==> src/rtl/mac_operand_packer.sv <==
// mac_operand_packer: packs scalar A/B element pairs into 24-bit MAC operand
// words (INT4 x6, FP8 x3, BF16 x1) behind a one-entry output register.
// Optional build macro: MAC_PACK_STATS_EN adds saturating word/pad counters.
module mac_operand_packer #(
  parameter int IN_W   = 16,
  parameter int STAT_W = 16
) (
  input  logic              clk,
  input  logic              rst,
  input  logic [1:0]        cfg_mode,
  input  logic              in_valid,
  output logic              in_ready,
  input  logic [IN_W-1:0]   in_a,
  input  logic [IN_W-1:0]   in_b,
  input  logic              in_last,
  output logic              out_valid,
  input  logic              out_ready,
  output logic [23:0]       out_a,
  output logic [23:0]       out_b,
  output logic [1:0]        out_mode,
  output logic              out_last,
  output logic              err_mode,
  output logic [STAT_W-1:0] stat_words,
  output logic [STAT_W-1:0] stat_pads
);

  localparam logic [1:0] MODE_INT4 = 2'b00;
  localparam logic [1:0] MODE_FP8  = 2'b01;
  localparam logic [1:0] MODE_BF16 = 2'b10;
  localparam logic [1:0] MODE_RSVD = 2'b11;

  logic [2:0]  cnt_q, cnt_d;
  logic [1:0]  mode_q, mode_d;
  logic [23:0] pack_a_q, pack_a_d;
  logic [23:0] pack_b_q, pack_b_d;
  logic        out_valid_q, out_valid_d;
  logic [23:0] out_a_q, out_a_d;
  logic [23:0] out_b_q, out_b_d;
  logic [1:0]  out_mode_q, out_mode_d;
  logic        out_last_q, out_last_d;
  logic        out_pad_q, out_pad_d;
  logic        err_mode_q, err_mode_d;

  logic [1:0]  eff_mode;
  logic [2:0]  last_lane;
  logic [23:0] lane_a, lane_b;
  logic        reserved, is_last_lane, final_cand, accept, drain;

  // Element bits above the active lane width are intentionally ignored.
  logic unused_in_bits;
  assign unused_in_bits = ^{in_a, in_b};

  // Decode the mode for this beat, place the element in its lane and
  // decide whether the beat closes the word.
  always_comb begin
    // NOTE: every signal gets a default before the case so no latch is inferred.
    eff_mode  = (cnt_q == 3'd0) ? cfg_mode : mode_q;
    reserved  = (eff_mode == MODE_RSVD);
    last_lane = 3'd0;
    lane_a    = 24'd0;
    lane_b    = 24'd0;
    case (eff_mode)
      MODE_INT4: begin
        last_lane = 3'd5;
        lane_a    = {20'd0, in_a[3:0]} << {cnt_q, 2'b00};
        lane_b    = {20'd0, in_b[3:0]} << {cnt_q, 2'b00};
      end
      MODE_FP8: begin
        last_lane = 3'd2;
        lane_a    = {16'd0, in_a[7:0]} << {cnt_q, 3'b000};
        lane_b    = {16'd0, in_b[7:0]} << {cnt_q, 3'b000};
      end
      MODE_BF16: begin
        last_lane = 3'd0;
        lane_a    = {8'd0, in_a[15:0]};
        lane_b    = {8'd0, in_b[15:0]};
      end
      default: ;
    endcase
    is_last_lane = (cnt_q == last_lane);
    final_cand   = !reserved && (is_last_lane || in_last);
    in_ready     = !final_cand || !out_valid_q || out_ready;
    accept       = in_valid && in_ready;
    drain        = out_valid_q && out_ready;
  end

  // Next-state: lane accumulation, word emission and output register hold.
  always_comb begin
    cnt_d       = cnt_q;
    mode_d      = mode_q;
    pack_a_d    = pack_a_q;
    pack_b_d    = pack_b_q;
    out_valid_d = drain ? 1'b0 : out_valid_q;
    out_a_d     = out_a_q;
    out_b_d     = out_b_q;
    out_mode_d  = out_mode_q;
    out_last_d  = out_last_q;
    out_pad_d   = out_pad_q;
    err_mode_d  = err_mode_q;
    if (accept) begin
      if (cnt_q == 3'd0) mode_d = cfg_mode;
      if (reserved) begin
        err_mode_d = 1'b1;
      end else if (final_cand) begin
        out_a_d     = pack_a_q | lane_a;
        out_b_d     = pack_b_q | lane_b;
        out_mode_d  = eff_mode;
        out_last_d  = in_last;
        out_pad_d   = !is_last_lane;
        out_valid_d = 1'b1;
        cnt_d       = 3'd0;
        pack_a_d    = 24'd0;
        pack_b_d    = 24'd0;
      end else begin
        pack_a_d = pack_a_q | lane_a;
        pack_b_d = pack_b_q | lane_b;
        cnt_d    = cnt_q + 3'd1;
      end
    end
  end

  // State registers with synchronous active-high reset.
  always_ff @(posedge clk) begin
    // NOTE: sequential state uses non-blocking assignments only.
    if (rst) begin
      cnt_q       <= 3'd0;
      mode_q      <= MODE_INT4;
      pack_a_q    <= 24'd0;
      pack_b_q    <= 24'd0;
      out_valid_q <= 1'b0;
      out_a_q     <= 24'd0;
      out_b_q     <= 24'd0;
      out_mode_q  <= MODE_INT4;
      out_last_q  <= 1'b0;
      out_pad_q   <= 1'b0;
      err_mode_q  <= 1'b0;
    end else begin
      cnt_q       <= cnt_d;
      mode_q      <= mode_d;
      pack_a_q    <= pack_a_d;
      pack_b_q    <= pack_b_d;
      out_valid_q <= out_valid_d;
      out_a_q     <= out_a_d;
      out_b_q     <= out_b_d;
      out_mode_q  <= out_mode_d;
      out_last_q  <= out_last_d;
      out_pad_q   <= out_pad_d;
      err_mode_q  <= err_mode_d;
    end
  end

  assign out_valid = out_valid_q;
  assign out_a     = out_a_q;
  assign out_b     = out_b_q;
  assign out_mode  = out_mode_q;
  assign out_last  = out_last_q;
  assign err_mode  = err_mode_q;

`ifdef MAC_PACK_STATS_EN
  logic [STAT_W-1:0] stat_words_q, stat_words_d;
  logic [STAT_W-1:0] stat_pads_q, stat_pads_d;

  // Saturating counters of emitted words and of zero-padded words.
  always_comb begin
    stat_words_d = stat_words_q;
    stat_pads_d  = stat_pads_q;
    if (drain && (stat_words_q != {STAT_W{1'b1}})) stat_words_d = stat_words_q + 1'b1;
    if (drain && out_pad_q && (stat_pads_q != {STAT_W{1'b1}})) stat_pads_d = stat_pads_q + 1'b1;
  end

  // Statistics registers.
  always_ff @(posedge clk) begin
    if (rst) begin
      stat_words_q <= '0;
      stat_pads_q  <= '0;
    end else begin
      stat_words_q <= stat_words_d;
      stat_pads_q  <= stat_pads_d;
    end
  end

  assign stat_words = stat_words_q;
  assign stat_pads  = stat_pads_q;
`else
  logic unused_pad;
  assign unused_pad = out_pad_q;
  assign stat_words = '0;
  assign stat_pads  = '0;
`endif

endmodule
==> config.mk <==
export PLATFORM = ihp-sg13g2
export DESIGN_NAME = mac_operand_packer
export DESIGN_NICKNAME = d
export VERILOG_FILES = /design/src/rtl/mac_operand_packer.sv
export SDC_FILE = /design/constraint.sdc
export NUM_CORES = 1
export LEC_CHECK = 0
export BUFFER_PORTS_ARGS = -buffer_cell sg13g2_buf_1
export CAP_MARGIN = 20
export CORE_MARGIN = 20
export CORE_UTILIZATION = 60
export CTS_CLUSTER_SIZE = 8
export DETAILED_ROUTE_END_ITERATION = 10
export PLACE_DENSITY_LB_ADDON = 0.15
export SLEW_MARGIN = 5
export SYNTH_ARGS = -nofsm -noshare
export SYNTH_HDL_FRONTEND = slang
export SYNTH_SLANG_ARGS = --single-unit
==> constraint.sdc <==
create_clock -name clk -period 4 [get_ports clk]
set_input_delay 0.4 -clock clk [delete_from_list [all_inputs] [get_ports clk]]
set_output_delay 0.4 -clock clk [all_outputs]
set_load 0.05 [all_outputs]
==> results of run 1 <==
[worst max path at each step]
stage	from	endpoint	slack [ns]	cells after the start
5_1_grt	cnt_q[1]	out_a[23]	1.70	11
3_5_place_dp	cnt_q[2]	out_a[23]	1.92	11
4_1_cts	cnt_q[1]	in_ready	1.89	7
2_1_floorplan	cnt_q[2]	in_ready	2.60	6
3_3_place_gp	in_valid	pack_a_q[21]	2.00	10
6_report	cnt_q[2]	out_a[23]	1.86	11
[worst max-delay path: cells and delay by family (launching register included)]
kind	cells	cell delay (ns)
buf+inv	5	0.89
simple gates	6	0.92
flops	1	0.21
[area by class of cell]
cell class,instances,share of cell area
inverters,8,0.00372
tie cells,138,0.0854
repair buffers,136,0.0842
clock inverters,6,0.00279
clock buffers,17,0.0334
multi-input cells,387,0.347
flip-flops and latches,106,0.443
[metrics by stage]
step	hold slack, ns	cells
finish	0.286	798
global placement	0.273	775
detailed placement	0.275	775
CTS	0.285	798
floorplan	0.262	723
global route	0.300	798
[registers in the layout, indices dropped and copies added, names as in the netlist]
signal / flops
cnt_q: 3
err_mode: 1
mode_q: 2
out_a: 24
out_b: 24
out_last: 1
out_mode: 2
out_valid: 1
pack_a_q: 24
pack_b_q: 24
[kinds of logic after synthesis]
kind of cell	after synthesis
compound gates	132
mux	5
other cells	2
simple gates	249
buf+inv	92
flops	106
xor+xnor	1
[layout by cell type, fill, tap and decap left out, types with 2 or more instances in the layout]
master | netlist | layout
buf_1 | 46 | 136
dfrbpq_1 | 106 | 106
tiehi | 1 | 106
nor2_1 | 69 | 69
a21oi_1 | 48 | 48
and2_1 | 36 | 36
nor3_2 | 33 | 33
a221oi_1 | 33 | 33
a21o_1 | 33 | 33
tielo | 1 | 32
nor2_2 | 31 | 31
nand2_1 | 23 | 23
nor2b_1 | 16 | 16
buf_8 | 22 | 16
nor3_1 | 15 | 15
o21ai_1 | 14 | 14
inv_1 | 8 | 14
nand2b_1 | 7 | 7
nand4_1 | 5 | 5
nand3_1 | 4 | 4
mux2_1 | 4 | 4
nand3b_1 | 3 | 3
nor4_2 | 2 | 2
a21oi_2 | 2 | 2
a22oi_1 | 2 | 2
[report_power, final]
part | switching [W] | internal, W
registers | 0.0000228 | 0.00151
logic | 0.000256 | 0.0000940
clock network | 0.000257 | 0.000306
total | 0.000535 | 0.00191
[layer usage]
metal / vias up / part of all wire / track usage
Metal5: - / 0 / 0
Metal4: 0 / 0.031 / 0.00155
Metal3: 106 / 0.44 / 0.148
Metal2: 2065 / 0.53 / 0.240
Metal1: 2338 / - / -
==> qor.txt, run 1 <==
status - finished, violations left
violated checks - max-fanout violations
Seq/Total Area, Yosys - 0.492
Setup WS post-layout - 1.86 ns
# diodes - 0
most numerous cell in the Yosys netlist - dfrbpq_1
Reg2Reg Setup Slack - 1.86 ns
Syn Area/Cell - 18.0 sq um
clock root buffer - buf_4
hold path endpoint - pack_b_q[1]
Reg-to-Reg End - out_a[23]
CTS Hold Bufs - 0
CP max-delay cell - and4_1
Initial Utilization - 0.622
# IOs - 125
post-synth top area share - 0.492
Final Skew - 0.00877 ns
number of I/O port buffers - 92
Synth Cell Area - 0.0105 sq mm
Final Critical Period - 2.14 ns
Area growth syn-to-layout - 11.1%
Leak - 387 nW
largest area contributor in the netlist - dfrbpq_1
ranking of synthesized cells by area - dfrbpq_1 (49%), nor3_2 (5.1%), buf_8 (4.9%)
crit-path max cell delay - 0.26 ns
Post-DP Area - 0.0113 sq mm
GRT overflow - 0
FF-to-FF path depth - 11
GR Util All Layers - 0.0947
Primary FF master, synth - dfrbpq_1
via count of the routed design - 4509
complex-gate fraction of the synthesized area - 0.143
largest family of logic cells by synthesized area - simple AND/OR/NAND/NOR gates
Top cell by count, worst path - buf_1
Nets - 833
R2R Path Start - cnt_q[2]
Startpoint Class - register
max_slew headroom - 0.778
Peak Freq - 0.468 GHz
Post-Layout Inst Area - 0.0117 sq mm
synth unique cells - 35
Final Hold Fails - 0
FF+latch count, synth - 106
First-pass DRT Iterations - 4
post-CTS setup buffers - 0
Die ar. - 0.0298 sq mm
Hold Path Class - register to register
Crit Path Class - register to register
antenna violations before repair - 0
DRT Metal2 WL - 11000 um
Rows - 34
largest net degree at the start of global routing - 17
tap cells - 0
Final GP Congestion - 0.554
Die Wd - 173 um
clock buffer depth - 2
Post-synth top cells - dfrbpq_1 (106), nor2_1 (69), a21oi_1 (48)
yosys warns - 1
CP max FO - 8
via-per-instance ratio - 5.65
Crit. End Element - register
post-synthesis mux area share - 0.00878
fin crit share - 0.535
critical path arrival - 2.34 ns
CTS HTree Levels - 4
RSZ-0062 raised after global routing - no
1st-iter DRT viols - 349
Final Power - 0.00244 W
Metal3 routed WL - 9110 um
fill count - 807
CTS sink cnt - 106
register area - 0.00519 sq mm
post-cts sizing count - 0
setup total negative slack - 0 ns
Detail Route Antenna Nets - 0
Max Slew Vio Count - 0
Setup Viol. Count Final - 0
final WL - 20800 um
first-pass GRT wire length - 32000 um
WL/cell - 26.0 um
share of cells above drive strength 1 - 0.110
Critical Path RT - 4.20 ns
HPWL Detailed - 16700 um
fin util - 0.691
Power per Cell Area - 208 mW/mm^2
Max-Cap Viols - 0
worst hold start - pack_b_q[1]
vias in the first global route - 4791
gate count of the mapped netlist - 587
latest clock arrival within the worst-skew pair - 0.34 ns
cell count of the worst hold path - 2
pins over their fanout limit - 1
die height - 173 um
Peak VDD IR - 0.00183 V
DR DRC count - 0
clock-pin slew on the worst setup and hold paths - 0.04 ns
Metal4 wire length - 637 um
actual slew at the worst max-slew pin - 0.558 ns
post-synthesis xor/xnor area fraction - 0.00138
area of the multi-input gates - 0.00407 sq mm
simple-gate area share of the yosys netlist - 0.233
core footprint - 0.0170 sq mm
CP Cell Sequence - buf_1 > nand2b_1 > or3_2 > nand3_1 > and4_1 > buf_1 > buf_1 > buf_1 > buf_1 > nor2_1 > nor3_1
CTS Buf Count - 17
clock tree from TritonCTS - done
Setup WS pre-CTS - 1.92 ns
Power figures use the tool's default switching activity.
==> run 2, diff against run 1 <==
--- a/config.mk
+++ b/config.mk
@@ -8,7 +8,7 @@
 export BUFFER_PORTS_ARGS = -buffer_cell sg13g2_buf_1
 export CAP_MARGIN = 20
 export CORE_MARGIN = 20
-export CORE_UTILIZATION = 60
+export CORE_UTILIZATION = 56
 export CTS_CLUSTER_SIZE = 8
 export DETAILED_ROUTE_END_ITERATION = 10
 export PLACE_DENSITY_LB_ADDON = 0.15
==> constraint.sdc (replaced) <==
create_clock -name clk -period 2 [get_ports clk]
set_input_delay 0.2 -clock clk [delete_from_list [all_inputs] [get_ports clk]]
set_output_delay 0.2 -clock clk [all_outputs]
set_load 0.05 [all_outputs]
==> run 2 against run 1 <==
Compared with the run above:
- the run still ends with max-fanout violations unresolved
- final area grew 1.2%
- global-route usage shrank 0.35 points
- non-clock buffer count grew 13
- core utilization shrank 3.6 points
- clock-buffer cell count is the same
- clock power grew 100%
==> qor.txt, run 2 (synthesis gave the netlist of run 1 again) <==
Metal4 wire length - 940 um
Setup Viol. Count Final - 0
RSZ-0062 raised after global routing - no
HPWL Detailed - 16700 um
status - finished, violations left
Peak VDD IR - 0.00587 V
Rows - 35
post-cts sizing count - 0
CTS sink cnt - 106
GRT overflow - 0
CP max FO - 8
clock share of power - 0.230
Setup WS pre-CTS - 0.136 ns
Area growth syn-to-layout - 12.5%
die height - 177 um
clock buffer depth - 2
Startpoint Class - register
Initial Utilization - 0.583
Post-Layout Inst Area - 0.0119 sq mm
Hold Path Class - primary input to register
fill count - 938
post-CTS setup buffers - 0
via count of the routed design - 4601
Reg power frac - 0.624
# diodes - 0
# IOs - 125
First-pass DRT Iterations - 4
Internal - 0.00383 W
Crit. End Element - register
Metal3 routed WL - 9530 um
Max-Cap Viols - 0
Post-DP Area - 0.0114 sq mm
WL/cell - 26.0 um
CTS Hold Bufs - 0
Final Critical Period - 1.85 ns
vias in the first global route - 4795
Power per Cell Area - 413 mW/mm^2
fin util - 0.655
fin crit share - 0.926
clock root buffer - buf_4
Hold WS - 0.131 ns
largest net degree at the start of global routing - 17
commonest non-fill, non-tap cell in the layout - buf_1
latest clock arrival within the worst-skew pair - 0.34 ns
first-pass GRT wire length - 32100 um
Leak - 441 nW
GR Util All Layers - 0.0912
Critical Path RT - 2.21 ns
max_slew headroom - 0.797
CTS HTree Levels - 4
DRT Metal2 WL - 10600 um
tap cells - 0
setup total negative slack - 0 ns
violated checks - max-fanout violations
switching share of total power - 0.219
pins over their fanout limit - 1
Nets - 846
Max Slew Vio Count - 0
actual slew at the worst max-slew pin - 0.509 ns
DR DRC count - 0
Peak Freq - 0.540 GHz
Final GP Congestion - 0.558
clock tree from TritonCTS - done
number of I/O port buffers - 92
core footprint - 0.0181 sq mm
via-per-instance ratio - 5.67
Final Skew - 0.00512 ns
final WL - 21100 um
Die Wd - 177 um
critical path arrival - 2.06 ns
Die ar. - 0.0314 sq mm
Crit Path Class - register to register
CTS Buf Count - 17
1st-iter DRT viols - 257
Final Hold Fails - 0
most frequent cells in the layout - buf_1 (141), dfrbpq_1 (106), tiehi (106), nor2_1 (69), a21oi_1 (48)
antenna violations before repair - 0
Detail Route Antenna Nets - 0
switching pwr - 0.00107 W
Setup WS post-layout - 0.148 ns
share of cells above drive strength 1 - 0.120
clock-pin slew on the worst setup and hold paths - 0.04 ns
Gate power share - 0.146
## run 2: changes by cell type in the layout (fill, tap and decap cells not counted), sizes merged
| cell | delta |
|---|---|
| buf | +13 |
## run 2: per-layer routing
layer | vias to the layer above | track usage | part of all wire
Metal1 | 2371 | - | -
Metal2 | 2089 | 0.218 | 0.50
Metal3 | 139 | 0.148 | 0.45
Metal4 | 2 | 0.00799 | 0.045
Metal5 | - | 0 | 0
## run 2: critical path, stage by stage, from the launching register on
cell,delay [ns]
dfrbpq_1,0.22
buf_1,0.15
nor3_2,0.19
a21oi_1,0.11
nand3_1,0.10
and4_2,0.28
buf_2,0.16
buf_8,0.09
buf_1,0.15
buf_1,0.14
nor2_2,0.04
nor3_2,0.08
## run 2: power groups by stage
stage	Sequential (W)	Clock (W)	Combinational, W
after detailed placement	0.00309	0	0.000710
after CTS	0.00306	0.00115	0.000713
after floorplan	0.00323	0	0.000488
after global routing	0.00307	0.00122	0.000778
final	0.00306	0.00113	0.000716
after global placement	0.00309	0	0.000699
## run 2: path summary, 6_finish.rpt
path	start	to	slack, ns	cells past startpoint
min reg2reg	err_mode	err_mode	0.28	2
max reg2reg	cnt_q[0]	out_a[17]	0.15	11
min	rst	out_b[5]	0.13	2
max	cnt_q[0]	out_a[17]	0.15	11
## run 2: final cells by class
type | instances | area (sq um) | share of cell area
timing repair buffer | 149 | 1120 | 0.0948
tie | 138 | 1000 | 0.0844
clock buffer | 17 | 392 | 0.0330
clock inverter | 6 | 32.7 | 0.00275
multi-input combinational | 387 | 4070 | 0.343
inverter | 8 | 43.5 | 0.00367
sequential | 106 | 5190 | 0.438
## run 2: through the flow
step / power (W) / instances
6_report: 0.00490 / 811
5_1_grt: 0.00507 / 811
4_1_cts: 0.00493 / 811
3_5_place_dp: 0.00380 / 788
3_3_place_gp: 0.00379 / 786
2_1_floorplan: 0.00372 / 723
==> run 3, diff against run 2 <==
--- a/config.mk
+++ b/config.mk
@@ -11,6 +11,7 @@
 export CORE_UTILIZATION = 56
 export CTS_CLUSTER_SIZE = 8
 export DETAILED_ROUTE_END_ITERATION = 10
+export MAX_ROUTING_LAYER = Metal4
 export PLACE_DENSITY_LB_ADDON = 0.15
 export SLEW_MARGIN = 5
 export SYNTH_ARGS = -nofsm -noshare
==> run 3 against run 2 <==
Compared with the run above:
- the run still ends with max-fanout violations unresolved
- clock power about the same
- critical path depth unchanged
- flip-flop and latch count unchanged
- combinational power about the same
- global-route usage increased by 3.5 points
- register-to-register slack improved by 0.02 ns
- first-iteration DRC count increased by 1.6%
- core utilization unchanged
- die area unchanged
- clock-buffer cell count unchanged
==> qor.txt, run 3 (synthesis gave the netlist of run 1 again) <==
Area growth syn-to-layout - 12.5%
1st-iter DRT viols - 261
# IOs - 125
antenna violations before repair - 0
Crit. End Element - register
most frequent cells in the layout - buf_1 (141), dfrbpq_1 (106), tiehi (106), nor2_1 (69), a21oi_1 (48)
latest clock arrival within the worst-skew pair - 0.34 ns
HPWL Detailed - 16700 um
clock buffer depth - 2
Die ar. - 0.0314 sq mm
Hold Path Class - primary input to register
Setup WS pre-CTS - 0.136 ns
Detail Route Antenna Nets - 0
clock tree from TritonCTS - done
Post-Layout Inst Area - 0.0119 sq mm
Peak Freq - 0.546 GHz
tap cells - 0
commonest non-fill, non-tap cell in the layout - buf_1
Final GP Congestion - 0.702
Final Hold Fails - 0
via count of the routed design - 4522
fin crit share - 0.916
largest net degree at the start of global routing - 17
violated checks - max-fanout violations
WL/cell - 25.9 um
Post-DP Area - 0.0114 sq mm
RSZ-0062 raised after global routing - no
Initial Utilization - 0.583
Final Power - 0.00490 W
First-pass DRT Iterations - 4
max_slew headroom - 0.811
clock root buffer - buf_4
via-per-instance ratio - 5.58
GRT overflow - 0
Leak - 441 nW
Max-Cap Viols - 0
DR DRC count - 0
critical path arrival - 2.04 ns
first-pass GRT wire length - 32200 um
share of cells above drive strength 1 - 0.120
Nets - 846
Peak VDD IR - 0.00587 V
die height - 177 um
number of I/O port buffers - 92
Setup WS post-layout - 0.168 ns
CTS sink cnt - 106
status - finished, violations left
# diodes - 0
Power per Cell Area - 413 mW/mm^2
setup total negative slack - 0 ns
Startpoint Class - register
post-CTS setup buffers - 0
Critical Path RT - 2.21 ns
vias in the first global route - 4826
Crit Path Class - register to register
CTS Buf Count - 17
core footprint - 0.0181 sq mm
pins over their fanout limit - 1
Die Wd - 177 um
final WL - 21000 um
CP max FO - 8
Reg2Reg Setup Slack - 0.17 ns
Rows - 35
clock-pin slew on the worst setup and hold paths - 0.04 ns
Max Slew Vio Count - 0
Final Skew - 0.00511 ns
CTS HTree Levels - 4
actual slew at the worst max-slew pin - 0.473 ns
Final Critical Period - 1.83 ns
GR Util All Layers - 0.127
Setup Viol. Count Final - 0
[run 3: cell counts in the layout (fill, tap and decap cells not counted)]
No cell type changed its count.
[run 3: through the flow]
stage	instances	util	hold slack (ns)
floorplan	723	-	0.262
global placement	786	0.631	0.271
global route	811	0.655	0.0992
detailed placement	788	0.632	0.274
finish	811	0.655	0.128
CTS	811	0.655	0.115
[run 3: path summary, 6_finish.rpt]
check | start | to | cells past startpoint
setup reg to reg | cnt_q[0] | out_a[17] | 11
setup / recovery | cnt_q[0] | out_a[17] | 11
hold reg to reg | err_mode | err_mode | 2
hold / removal | rst | out_b[5] | 2
[run 3: final cells by class]
cell class,count,area (sq um)
Clock inverter,6,32.7
Clock buffer,17,392
Sequential cell,106,5190
Multi-Input combinational cell,387,4070
Inverter,8,43.5
Fill cell,938,6240
Tie cell,138,1000
Timing Repair Buffer,149,1120
[run 3: worst max-delay path, stage by stage (launching register included)]
cell and delay, ns:
dfrbpq_1 0.22, buf_1 0.16, nor3_2 0.19, a21oi_1 0.11, nand3_1 0.10, and4_2 0.27
buf_2 0.15, buf_8 0.09, buf_1 0.15, buf_1 0.14, nor2_2 0.04, nor3_2 0.08
[run 3: what timing repair did]
item                                    4_1_cts  5_1_grt
resized for setup                             0        1
hold endpoints to repair                      0        0
endpoints found under the setup margin        0        1
hold buffers                                  0        0
[run 3: power by group]
group	switching [W]	total [W]	internal (W)
Combinational	0.000512	0.000714	0.000202
Sequential	0.0000458	0.00306	0.00301
Clock	0.000514	0.00113	0.000613
Total	0.00107	0.00490	0.00383
[run 3: metal layers]
layer | wire [um] | up-vias | track usage
Metal4 | 952 | 0 | 0.00799
Metal1 | - | 2368 | -
Metal2 | 10500 | 2047 | 0.217
Metal5 | 0 | - | -
Metal3 | 9500 | 107 | 0.148
